**config.mk**
```make
export PLATFORM = ihp-sg13g2
export DESIGN_NAME = warp_ibuffer
export DESIGN_NICKNAME = d
export VERILOG_FILES = /design/src/rtl/warp_ibuffer_pkg.sv /design/src/rtl/warp_ibuf_fifo.sv /design/src/rtl/warp_ibuffer.sv
export SDC_FILE = /design/constraint.sdc
export NUM_CORES = 1
export LEC_CHECK = 0
export BUFFER_PORTS_ARGS = -buffer_cell sg13g2_buf_2
export CORE_MARGIN = 18
export CORE_UTILIZATION = 50
export DETAILED_ROUTE_END_ITERATION = 8
export GPL_TIMING_DRIVEN = 0
export MAX_ROUTING_LAYER = Metal4
export PLACE_DENSITY_LB_ADDON = 0.05
export SLEW_MARGIN = 40
export SYNTH_ARGS = -nofsm -noshare
export SYNTH_HDL_FRONTEND = slang
export SYNTH_SLANG_ARGS = --single-unit
```
**constraint.sdc**
```tcl
create_clock -name clk -period 2 [get_ports clk]
set_input_delay 0.3 -clock clk [delete_from_list [all_inputs] [get_ports clk]]
set_output_delay 0.3 -clock clk [all_outputs]
set_load 0.01 [all_outputs]
```
**src/rtl/warp_ibuffer_pkg.sv**
```systemverilog
// Shared warp-count constants, the instruction-buffer entry type and a one-hot helper.
// Used by warp_ibuffer (optional IBUF_STATS_EN build), its per-warp FIFO and the handshake interface.
package defines;

  localparam int NUM_WARPS_PER_SM = 4;
  localparam int WARP_ID_W        = $clog2(NUM_WARPS_PER_SM);

  typedef struct packed {
    logic [31:0] pc;
    logic [31:0] instr;
  } ibuf_entry_t;

  // True when exactly one bit is set; narrower vectors are zero-extended by the caller.
  function automatic logic is_onehot32(input logic [31:0] v);
    return (v != 32'd0) && ((v & (v - 32'd1)) == 32'd0);
  endfunction

endpackage

```
**src/rtl/warp_ibuf_fifo.sv**
```systemverilog
// Single-warp circular instruction FIFO with wrap-around head/tail pointers.
// Flush empties the FIFO and wins over a same-cycle push or pop.
module warp_ibuf_fifo
  import defines::*;
#(
  parameter int DEPTH = 2
) (
  input  logic        clk,
  input  logic        reset,
  input  logic        push,
  input  ibuf_entry_t push_entry,
  input  logic        pop,
  input  logic        flush,
  output ibuf_entry_t head_entry,
  output logic        empty,
  output logic        full
);
  localparam int PTR_W = $clog2(DEPTH);
  localparam int CNT_W = $clog2(DEPTH + 1);

  ibuf_entry_t      mem [DEPTH];
  logic [PTR_W-1:0] head_reg;
  logic [PTR_W-1:0] tail_reg;
  logic [CNT_W-1:0] count_reg;
  logic             do_push;
  logic             do_pop;

  assign full       = (count_reg == CNT_W'(DEPTH));
  assign empty      = (count_reg == '0);
  assign do_push    = push && !full && !flush;
  assign do_pop     = pop && !empty && !flush;
  assign head_entry = mem[head_reg];

  always_ff @(posedge clk) begin
    if (do_push) mem[tail_reg] <= push_entry;
  end

  // Pointers wrap naturally because DEPTH is a power of two.
  always_ff @(posedge clk) begin
    if (!reset || flush) begin
      head_reg  <= '0;
      tail_reg  <= '0;
      count_reg <= '0;
    end else begin
      if (do_push) tail_reg <= tail_reg + PTR_W'(1);
      if (do_pop)  head_reg <= head_reg + PTR_W'(1);
      if (do_push && !do_pop)      count_reg <= count_reg + CNT_W'(1);
      else if (do_pop && !do_push) count_reg <= count_reg - CNT_W'(1);
    end
  end

endmodule

```
**src/rtl/warp_ibuffer.sv**
```systemverilog
// Per-warp instruction buffers feeding one issue register through a one-hot arbiter grant.
// Define IBUF_STATS_EN to add the per-warp saturating pop counters on issue_count.
module warp_ibuffer
  import defines::*;
#(
  parameter int NUM_WARPS  = NUM_WARPS_PER_SM,
  parameter int IBUF_DEPTH = 2
) (
  input  logic                 clk,
  input  logic                 reset,
  input  logic                 fetch_valid,
  input  logic [WARP_ID_W-1:0] fetch_warp_id,
  input  logic [31:0]          fetch_pc,
  input  logic [31:0]          fetch_instr,
  output logic [NUM_WARPS-1:0] ibuf_full,
  output logic [NUM_WARPS-1:0] request,
  input  logic [NUM_WARPS-1:0] grantOH,
  input  logic                 issue_ready,
  output logic                 issue_valid,
  output logic [WARP_ID_W-1:0] issue_warp_id,
  output logic [31:0]          issue_pc,
  output logic [31:0]          issue_instr,
  input  logic                 flush,
  input  logic [WARP_ID_W-1:0] flush_warp_id
`ifdef IBUF_STATS_EN
  ,
  output logic [NUM_WARPS-1:0][15:0] issue_count
`endif
);

  ibuf_entry_t          head_w [NUM_WARPS];
  ibuf_entry_t          fetch_entry;
  ibuf_entry_t          sel_entry;
  logic [WARP_ID_W-1:0] sel_warp;
  logic [NUM_WARPS-1:0] empty_w;
  logic [NUM_WARPS-1:0] full_w;
  logic [NUM_WARPS-1:0] push_w;
  logic [NUM_WARPS-1:0] pop_w;
  logic [NUM_WARPS-1:0] flush_w;
  logic                 slot_free;
  logic                 grant_ok;
  logic                 any_pop;

  logic                 issue_valid_reg;
  logic [WARP_ID_W-1:0] issue_warp_reg;
  ibuf_entry_t          issue_entry_reg;

  assign fetch_entry = '{pc: fetch_pc, instr: fetch_instr};
  assign slot_free   = !issue_valid_reg || issue_ready;
  assign grant_ok    = is_onehot32(32'(grantOH));
  assign any_pop     = |pop_w;
  assign ibuf_full   = full_w;

  genvar gi;
  generate
    for (gi = 0; gi < NUM_WARPS; gi++) begin : g_warp
      assign flush_w[gi] = flush && (flush_warp_id == WARP_ID_W'(gi));
      assign push_w[gi]  = fetch_valid && (fetch_warp_id == WARP_ID_W'(gi)) && !full_w[gi];
      assign request[gi] = !empty_w[gi] && slot_free;
      // A flushed warp never pops, so its head cannot slip into the issue register.
      assign pop_w[gi]   = grant_ok && grantOH[gi] && !empty_w[gi] && slot_free && !flush_w[gi];

      warp_ibuf_fifo #(
        .DEPTH(IBUF_DEPTH)
      ) u_fifo (
        .clk       (clk),
        .reset     (reset),
        .push      (push_w[gi]),
        .push_entry(fetch_entry),
        .pop       (pop_w[gi]),
        .flush     (flush_w[gi]),
        .head_entry(head_w[gi]),
        .empty     (empty_w[gi]),
        .full      (full_w[gi])
      );

`ifdef IBUF_STATS_EN
      logic [15:0] cnt_reg;

      always_ff @(posedge clk) begin
        if (!reset) begin
          cnt_reg <= '0;
        end else if (pop_w[gi] && (cnt_reg != 16'hFFFF)) begin
          cnt_reg <= cnt_reg + 16'd1;
        end
      end

      assign issue_count[gi] = cnt_reg;
`endif
    end
  endgenerate

  always_comb begin
    sel_entry = '0;
    sel_warp  = '0;
    for (int i = 0; i < NUM_WARPS; i++) begin
      if (pop_w[i]) begin
        sel_entry = head_w[i];
        sel_warp  = WARP_ID_W'(i);
      end
    end
  end

  // A pop reloads back-to-back; otherwise consumption or a flush of the stalled warp empties the slot.
  always_ff @(posedge clk) begin
    if (!reset) begin
      issue_valid_reg <= 1'b0;
      issue_warp_reg  <= '0;
      issue_entry_reg <= '0;
    end else if (any_pop) begin
      issue_valid_reg <= 1'b1;
      issue_warp_reg  <= sel_warp;
      issue_entry_reg <= sel_entry;
    end else if (issue_valid_reg && issue_ready) begin
      issue_valid_reg <= 1'b0;
    end else if (flush && issue_valid_reg && (issue_warp_reg == flush_warp_id)) begin
      issue_valid_reg <= 1'b0;
    end
  end

  assign issue_valid   = issue_valid_reg;
  assign issue_warp_id = issue_warp_reg;
  assign issue_pc      = issue_entry_reg.pc;
  assign issue_instr   = issue_entry_reg.instr;

endmodule

```
==> results.json, run 1 <==
{
  "outcome": "finished, violations left",
  "violations": "fanout limit",
  "final_hold_viol_count": 0,
  "pwr-share-comb_pct": 8.5,
  "synthCells": 2132,
  "period_minus_slack_ps": 1921,
  "core_um2": 101700,
  "ioPinCount": 152,
  "clkPwrFrac_pct": 32.0,
  "power_density_nw_per_um2": 536.4,
  "ys_types": 35,
  "n_antenna_cell": 0,
  "cap_violations": 0,
  "min_path_type": "primary input to register",
  "clk_pin_slew_ps": 30,
  "start_util_pct": 50.62,
  "cts_tree": "built",
  "cts_sinks": 599,
  "die_h_um": 356.8,
  "cts_root_buffer": "buf_16",
  "cp_slowest_cell": "buf_1",
  "slew_viol_final": 0,
  "cts_setup_buffers": 0,
  "clock_skew_ps": 10.92,
  "vias_per_cell": 5.894,
  "top_layer": "Metal4",
  "grt_pass1_wl_mm": 162.1,
  "swShare_pct": 16.23,
  "cts_buffer_depth": 3,
  "setup_viol_count_final": 0,
  "routedWlPerCell_um": 36.57,
  "dr_wl_metal3_mm": 54.15,
  "htreeDepth": 4,
  "areaGrowthSynthToFinish_pct": 20.58,
  "timing.hold.ws_ps": 224.7,
  "via_count": 17994,
  "layout-drive-gt1-share_pct": 11.17,
  "pre_cts_slack_ps": -734.6,
  "cp-end-kind": "register",
  "crit_chain": "nor2b_1 > nor3_2 > nand3_1 > buf_2 > buf_1 > buf_4 > buf_1 > mux2_1",
  "globalplace.congestion": 0.6034,
  "numCtsBuffers": 92,
  "worst_slew_pin_slew_ps": 393.7,
  "antenna_found_initial": 1,
  "syn_area_per_cell_um2": 24.13,
  "yosys_warnings": 1,
  "die-area_um2": 127300,
  "rows": 84,
  "dpl.hpwl_mm": 84.76,
  "rsz0062_at_grt": "false",
  "crit_top_cell": "buf_1",
  "grt-ovfl-total": 0,
  "period_share_pct": 96.03,
  "antenna_left": 0,
  "dr.pass1.iters": 5,
  "wl_metal2_mm": 55.34,
  "synth.top_cell.area_share_pct": 57.03,
  "maxSlewHeadroom_pct": 84.30,
  "synth_top_area_cell": "dfrbpq_1",
  "required_ps": 2220,
  "ctsHoldBuffers": 0,
  "synth_area_leaders": "dfrbpq_1, mux2_1, nand3_1",
  "max_stage_delay_ps": 340,
  "ys_ff_latch": 599,
  "taps": 0,
  "largest_reg_flops": 512,
  "nets": 3126,
  "power.internal_uw": 27880,
  "cp.arrival_ps": 2140,
  "drv_fanout": 1,
  "setup_ws_ps": 79.41,
  "drt-total-wl_mm": 111.6,
  "crit_type": "register to register",
  "dr_wl_metal4_mm": 2.154,
  "clk_latency_ps": 340,
  "dr.first_iter.drc_count": 825,
  "max_clock_freq_mhz": 520.7,
  "yosysSeqAreaShare_pct": 57.03,
  "die_w_um": 356.8,
  "regMostFlops": "g_warp.u_fifo.mem",
  "synth-main-ff-cell": "dfrbpq_1",
  "port_buffers": 78,
  "drc_errors": 0,
  "ir_drop_uv": 12570,
  "crit_path_start_kind": "register",
  "crit_fanout": 8,
  "seq_power_share_pct": 59.5,
  "grtUsageTotal_pct": 15.71,
  "power_uw": 33280,
  "grt_pass1_vias": 19756,
  "syn_area_um2": 51450,
  "p_switching_uw": 5399,
  "grt_max_degree": 17,
  "p_leak_uw": 2.931
}
==> kinds of logic after synthesis <==
family          count (synthesis)  synth area share (%)
other cells                     1               0.01410
compound gates                 76                 1.812
flops                         599                 57.03
xor+xnor                       17                0.4796
simple gates                  419                 7.754
mux                           775                 27.33
buf+inv                       245                 5.582
==> final timing paths <==
kind | slack [ps] | startpoint | depth (start not counted) | to
setup / recovery | 80 | g_warp[0].u_fifo.count_reg[1]$_SDFFE_PP0P_ | 8 | g_warp[0].u_fifo.mem[1][30]$_DFFE_PP_
setup reg to reg | 80 | g_warp[0].u_fifo.count_reg[1]$_SDFFE_PP0P_ | 8 | g_warp[0].u_fifo.mem[1][30]$_DFFE_PP_
hold / removal | 220 | flush | 4 | issue_valid$_SDFFE_PN0P_
hold reg to reg | 310 | issue_instr[1]$_SDFFE_PN0P_ | 1 | issue_instr[1]$_SDFFE_PN0P_
==> routing by layer <==
layer	GRT usage, %	vias to the layer above
Metal2	25.85	8380
Metal1	-	9372
Metal3	19.99	242
Metal4	0.2059	0
Metal5	-	-
==> through the flow <==
step | instances | setup TNS [ps] | util [%] | area [um2]
final | 3053 | 0 | 61.03 | 62040
after global routing | 3053 | 0 | 61.03 | 62040
after CTS | 3053 | 0 | 61.00 | 62010
after detailed placement | 2955 | -57960 | 56.63 | 57570
after global placement | 2808 | 0 | 55.58 | 56500
after floorplan | 2730 | 0 | - | 55790
==> power groups by stage <==
| stage | sequential, uW | combinational (uW) | clock [uW] |
|---|---|---|---|
| 5_1_grt | 19900 | 3080 | 11100 |
| 3_3_place_gp | 19800 | 2660 | 0 |
| 6_report | 19800 | 2830 | 10700 |
| 3_5_place_dp | 19900 | 2780 | 0 |
| 2_1_floorplan | 19600 | 2300 | 0 |
| 4_1_cts | 19800 | 2810 | 10700 |
==> cell usage after synthesis, drive strengths merged (7+ instances only) <==
library cell and count:
mux2 775, dfrbpq 599, nand3 263, buf 239, nand4 68, a21o 66, nor2 22, and2 15
xnor2 13, nand2 11, nor2b 10, nor3 7
==> layout by cell type (no fill, tap or decap), types with 9 or more instances in the layout <==
master	instances
a21o_1	66
and2_1	15
buf_1	232
buf_16	103
buf_2	157
buf_4	36
buf_8	33
dfrbpq_1	599
mux2_1	775
nand2_1	10
nand3_1	263
nand4_1	68
nor2_1	21
nor2b_1	9
tiehi	599
xnor2_1	13
==> critical path: cells and delay by family, from the launching register on <==
family,cells,cell delay [ps]
DFF,1,200
and+or+nand+nor,3,340
muxes,1,250
buffers and inverters,4,1020
==> area by class of cell <==
type	count	area, um2
plain buffers	239	2838
clock buffers	97	4400
clock inverters	1	5.443
fillers	4907	39610
inverters	6	34.47
multi-input cells	1287	19230
flip-flops and latches	599	29340
tie cells	599	4347
repair buffers	225	1843
==> repair_timing <==
item	4_1_cts	5_1_grt
gates cloned	0	0
gates resized for setup	17	15
setup endpoints to repair	116	104
pin swaps	0	2
Note: power is estimated with default switching activity, not from simulation.
==> run 2: changes to the inputs <==
clock period = 2.3 ns   (was 2 ns; I/O delays follow)
==> run 2 against run 1 <==
Effect of this change: the flow still finishes with violations (fanout limit); wire length about the same; global-route usage about the same; combinational power down 13%; clock skew down 0.86 ps; via count down 0.14%; sequential share of layout area about the same; sequential cell count unchanged; sequential power down 13%; power down 13%; count of clock-buffer cells in the layout unchanged; cell count unchanged; register-to-register slack better by 110 ps; critical path type unchanged; largest cell class unchanged.
==> results.json, run 2 (synthesis gave the netlist of run 1 again) <==
{
  "outcome": "finished, violations left",
  "violations": "fanout limit",
  "dpl.hpwl_mm": 84.76,
  "maxSlewHeadroom_pct": 81.90,
  "crit_fanout": 8,
  "p_leak_uw": 2.934,
  "vias_per_cell": 5.885,
  "required_ps": 2520,
  "num-fill-cells": 4907,
  "final_cell_mix": "mux2_1, dfrbpq_1, tiehi",
  "design_area_um2": 61980,
  "dr_wl_metal3_mm": 54.16,
  "antenna_found_initial": 1,
  "cts_sinks": 599,
  "nets": 3126,
  "fin_setup_tns_ps": 0,
  "clock_skew_ps": 10.06,
  "clk_pin_slew_ps": 30,
  "die_w_um": 356.8,
  "ioPinCount": 152,
  "drc_errors": 0,
  "die-area_um2": 127300,
  "numCtsBuffers": 92,
  "final_hold_viol_count": 0,
  "regMostFlops": "g_warp.u_fifo.mem",
  "antenna_left": 0,
  "clk_latency_ps": 340,
  "taps": 0,
  "grt_pass1_vias": 19752,
  "start_util_pct": 50.62,
  "placed_cells": 2955,
  "crit_path_start_kind": "register",
  "cap_violations": 0,
  "routedWlPerCell_um": 36.56,
  "cts_root_buffer": "buf_16",
  "globalplace.congestion": 0.6034,
  "cp-end-kind": "register",
  "cp.arrival_ps": 2330,
  "fin_util_pct": 60.97,
  "crit_type": "register to register",
  "htreeDepth": 4,
  "period_minus_slack_ps": 2114,
  "final_common_cell": "mux2_1",
  "power_uw": 28930,
  "period_share_pct": 91.90,
  "worst_slew_pin_slew_ps": 453.8,
  "dr.first_iter.drc_count": 849,
  "drv_fanout": 1,
  "ir_drop_uv": 11050,
  "drt-total-wl_mm": 111.6,
  "setup_viol_count_final": 0,
  "largest_reg_flops": 512,
  "wl_metal2_mm": 55.30,
  "port_buffers": 78,
  "fin_cells": 3053,
  "rows": 84,
  "layout-drive-gt1-share_pct": 10.32,
  "core_um2": 101700,
  "rsz0062_at_grt": "false",
  "power_density_nw_per_um2": 466.8,
  "via_count": 17968,
  "dpl_cell_area_um2": 57570,
  "max_clock_freq_mhz": 473.1,
  "min_path_type": "primary input to register",
  "slew_viol_final": 0,
  "dr.pass1.iters": 5,
  "die_h_um": 356.8,
  "n_antenna_cell": 0,
  "cts_buffer_depth": 3,
  "dr_wl_metal4_mm": 2.149,
  "cts_tree": "built",
  "grt-ovfl-total": 0,
  "grtUsageTotal_pct": 15.71,
  "grt_max_degree": 17,
  "grt_pass1_wl_mm": 162.1,
  "areaGrowthSynthToFinish_pct": 20.46
}
-- run 2: cell count changes in the layout (fill, tap and decap cells not counted) --
cell and delta:
buf_4 -3, buf_1 +26, buf_2 -23
-- run 2: layout make-up --
cell class                 count  area [um2]  share of cell area [%]
sequential                   599       29340                   47.34
multi-input combinational   1287       19230                   31.03
clock buffer                  97        4400                   7.099
tie                          599        4347                   7.014
buffer                       239        2838                   4.578
timing repair buffer         225        1780                   2.872
inverter                       6       34.47                 0.05562
clock inverter                 1       5.443                0.008782
-- run 2: power breakdown --
group / total, uW / switching (uW) / internal [uW]
registers: 17200 / 631 / 16600
clock network: 9270 / 3140 / 6120
logic: 2460 / 917 / 1540
-- run 2: repair_timing --
action	CTS	global route
hold buffers	0	0
endpoints found under the setup margin	48	14
resized for setup	1	2
setup buffers	0	0
-- run 2: critical path, cell delays in order, from the launching register on --
cell,delay [ps]
dfrbpq_1,170
buf_4,90
nor2b_1,60
nor3_2,190
nand2_1,120
nor2_1,110
buf_8,110
buf_1,360
buf_8,190
buf_1,330
mux2_1,250
-- run 2: path summary, 6_finish.rpt --
path / from / end / slack [ps] / cells after the start
max: g_warp[0].u_fifo.count_reg[0]$_SDFFE_PP0P_ / g_warp[0].u_fifo.mem[0][27]$_DFFE_PP_ / 190 / 10
max reg2reg: g_warp[0].u_fifo.count_reg[0]$_SDFFE_PP0P_ / g_warp[0].u_fifo.mem[0][27]$_DFFE_PP_ / 190 / 10
min reg2reg: issue_instr[1]$_SDFFE_PN0P_ / issue_instr[1]$_SDFFE_PN0P_ / 310 / 1
min: flush / issue_valid$_SDFFE_PN0P_ / 270 / 4
-- run 2: through the flow --
step / hold WS [ps] / setup slack [ps]
2_1_floorplan: 291.3 / 876.1
3_3_place_gp: 297.7 / 417.8
3_5_place_dp: 301.2 / -479.6
4_1_cts: 220.6 / 16.85
5_1_grt: 223.5 / 32.39
6_report: 267.2 / 186.3
-- run 2: metal layers --
layer,track usage [%],vias to the layer above,part of all wire [%]
Metal5,-,-,0
Metal4,0.2059,0,1.9
Metal3,20.00,270,49
Metal2,25.84,8321,50
Metal1,-,9377,-
==> run 3: changes to the inputs <==
PLACE_DENSITY = 0.67   (was default)
PLACE_DENSITY_LB_ADDON = default   (was 0.05)
==> run 3 against run 2 <==
Effect of this change: the run still ends with fanout limit unresolved; hold slack improved by 6.3 ps; combinational power about the same; critical endpoint is now issue_instr[1]$_SDFFE_PN0P_; critical path depth unchanged; non-clock buffer count unchanged; die area unchanged.
==> results.json, run 3 (synthesis gave the netlist of run 1 again) <==
{
  "cts_sinks": 599,
  "cts_setup_buffers": 0,
  "crit_path_start_kind": "register",
  "areaGrowthSynthToFinish_pct": 20.47,
  "period_minus_slack_ps": 2129,
  "start_util_pct": 50.62,
  "port_buffers": 78,
  "final_hold_viol_count": 0,
  "clock_skew_ps": 13.43,
  "crit_family": "buffers and inverters",
  "cts_root_buffer": "buf_16",
  "cp-end-kind": "register",
  "drv_fanout": 2,
  "design_area_um2": 61990,
  "routedWlPerCell_um": 35.78,
  "min_path_type": "primary input to register",
  "ir_drop_uv": 10480,
  "dpl_cell_area_um2": 57570,
  "grt-ovfl-total": 0,
  "max_stage_delay_ps": 340,
  "maxSlewHeadroom_pct": 81.65,
  "core_um2": 101700,
  "antenna_found_initial": 0,
  "antenna_left": 0,
  "drt-total-wl_mm": 109.3,
  "period_share_pct": 92.58,
  "grt_max_degree": 17,
  "grt_pass1_vias": 19849,
  "drc_errors": 0,
  "ioPinCount": 152,
  "fin_setup_tns_ps": 0,
  "nets": 3126,
  "dpl.hpwl_mm": 83.39,
  "power_density_nw_per_um2": 466.5,
  "die_w_um": 356.8,
  "layout-drive-gt1-share_pct": 10.28,
  "crit_chain": "nor2b_1 > buf_2 > nor4_2 > buf_8 > buf_1 > buf_2 > buf_1 > nand3_1 > nand4_1 > a21o_1",
  "final_cell_mix": "mux2_1, dfrbpq_1, tiehi",
  "clk_latency_ps": 340,
  "max_clock_freq_mhz": 469.6,
  "largest_reg_flops": 512,
  "dr.first_iter.drc_count": 712,
  "worst_slew_pin_slew_ps": 460.2,
  "die_h_um": 356.8,
  "clk_pin_slew_ps": 20,
  "rows": 84,
  "timing.hold.ws_ps": 273.5,
  "die-area_um2": 127300,
  "grt_pass1_wl_mm": 160.5,
  "final_common_cell": "mux2_1",
  "rsz0062_at_grt": "false",
  "globalplace.congestion": 0.5962,
  "setup_viol_count_final": 0,
  "taps": 0,
  "vias_per_cell": 5.840,
  "numCtsBuffers": 92,
  "ctsHoldBuffers": 0,
  "path_buf_inv": 5,
  "cap_violations": 0,
  "dr.pass1.iters": 4,
  "p_leak_uw": 2.929,
  "cts_tree": "built",
  "cp.arrival_ps": 2350,
  "crit_type": "register to register",
  "violations": "fanout limit",
  "via_count": 17842,
  "cp_slowest_cell": "nor4_2",
  "crit_fanout": 8,
  "slew_viol_final": 0,
  "grtUsageTotal_pct": 15.45,
  "regMostFlops": "g_warp.u_fifo.mem",
  "outcome": "finished, violations left",
  "fin_util_pct": 60.98,
  "required_ps": 2520,
  "htreeDepth": 4,
  "cts_buffer_depth": 3
}
==> run 3: changes by cell type in the layout (fill, tap and decap cells not counted), sizes merged <==
cell | previous run | this run
antennanp | 0 | 2
==> run 3: where the power goes <==
| group | total (uW) | switching (uW) | internal [uW] |
|---|---|---|---|
| combinational | 2450 | 910 | 1540 |
| sequential | 17200 | 632 | 16600 |
| clock | 9260 | 3140 | 6120 |
| total | 28900 | 4680 | 24200 |
==> run 3: cell type report <==
| cell class | count | area [um2] |
|---|---|---|
| antenna | 2 | 10.89 |
| buffer | 239 | 2838 |
| clock buffer | 97 | 4400 |
| clock inverter | 1 | 5.443 |
| fill | 4919 | 39670 |
| inverter | 6 | 34.47 |
| multi-input combinational | 1287 | 19230 |
| sequential | 599 | 29340 |
| tie | 599 | 4347 |
| timing repair buffer | 225 | 1778 |
==> run 3: per-stage QoR <==
stage,power [uW],setup slack (ps),std cells
2_1_floorplan,19070,876.1,2730
3_3_place_gp,19520,432.6,2808
3_5_place_dp,19720,-397.6,2955
4_1_cts,28950,56.17,3053
5_1_grt,29710,7.167,3053
6_report,28920,170.7,3055
==> run 3: layer usage <==
| layer | part of all wire, % | global-route usage [%] | wire (um) | vias up |
|---|---|---|---|---|
| Metal1 | - | - | - | 9371 |
| Metal2 | 49 | 24.92 | 54010 | 8263 |
| Metal3 | 49 | 19.96 | 53210 | 208 |
| Metal4 | 1.9 | 0.3088 | 2081 | 0 |
| Metal5 | 0 | - | 0 | - |
==> run 3: repair_timing <==
item,CTS,global route
endpoints found under the hold margin,0,0
gates resized for setup,1,1
setup endpoints to repair,48,5
==> run 3: path summary, 6_finish.rpt <==
| check | startpoint | to | slack, ps | depth (start not counted) |
|---|---|---|---|---|
| max | issue_valid$_SDFFE_PN0P_ | issue_instr[1]$_SDFFE_PN0P_ | 170 | 10 |
| min | grantOH[0] | g_warp[2].u_fifo.count_reg[0]$_SDFFE_PP0P_ | 270 | 4 |
| max reg2reg | issue_valid$_SDFFE_PN0P_ | issue_instr[1]$_SDFFE_PN0P_ | 170 | 10 |
| min reg2reg | issue_pc[13]$_SDFFE_PN0P_ | issue_pc[13]$_SDFFE_PN0P_ | 310 | 1 |
==> run 3: worst register-to-register path: stages, from the launching register on <==
cell and delay [ps]:
dfrbpq_1 180, nor2b_1 80, buf_2 110, nor4_2 340, buf_8 170, buf_1 340, buf_2 220, buf_1 230
nand3_1 130, nand4_1 120, a21o_1 100
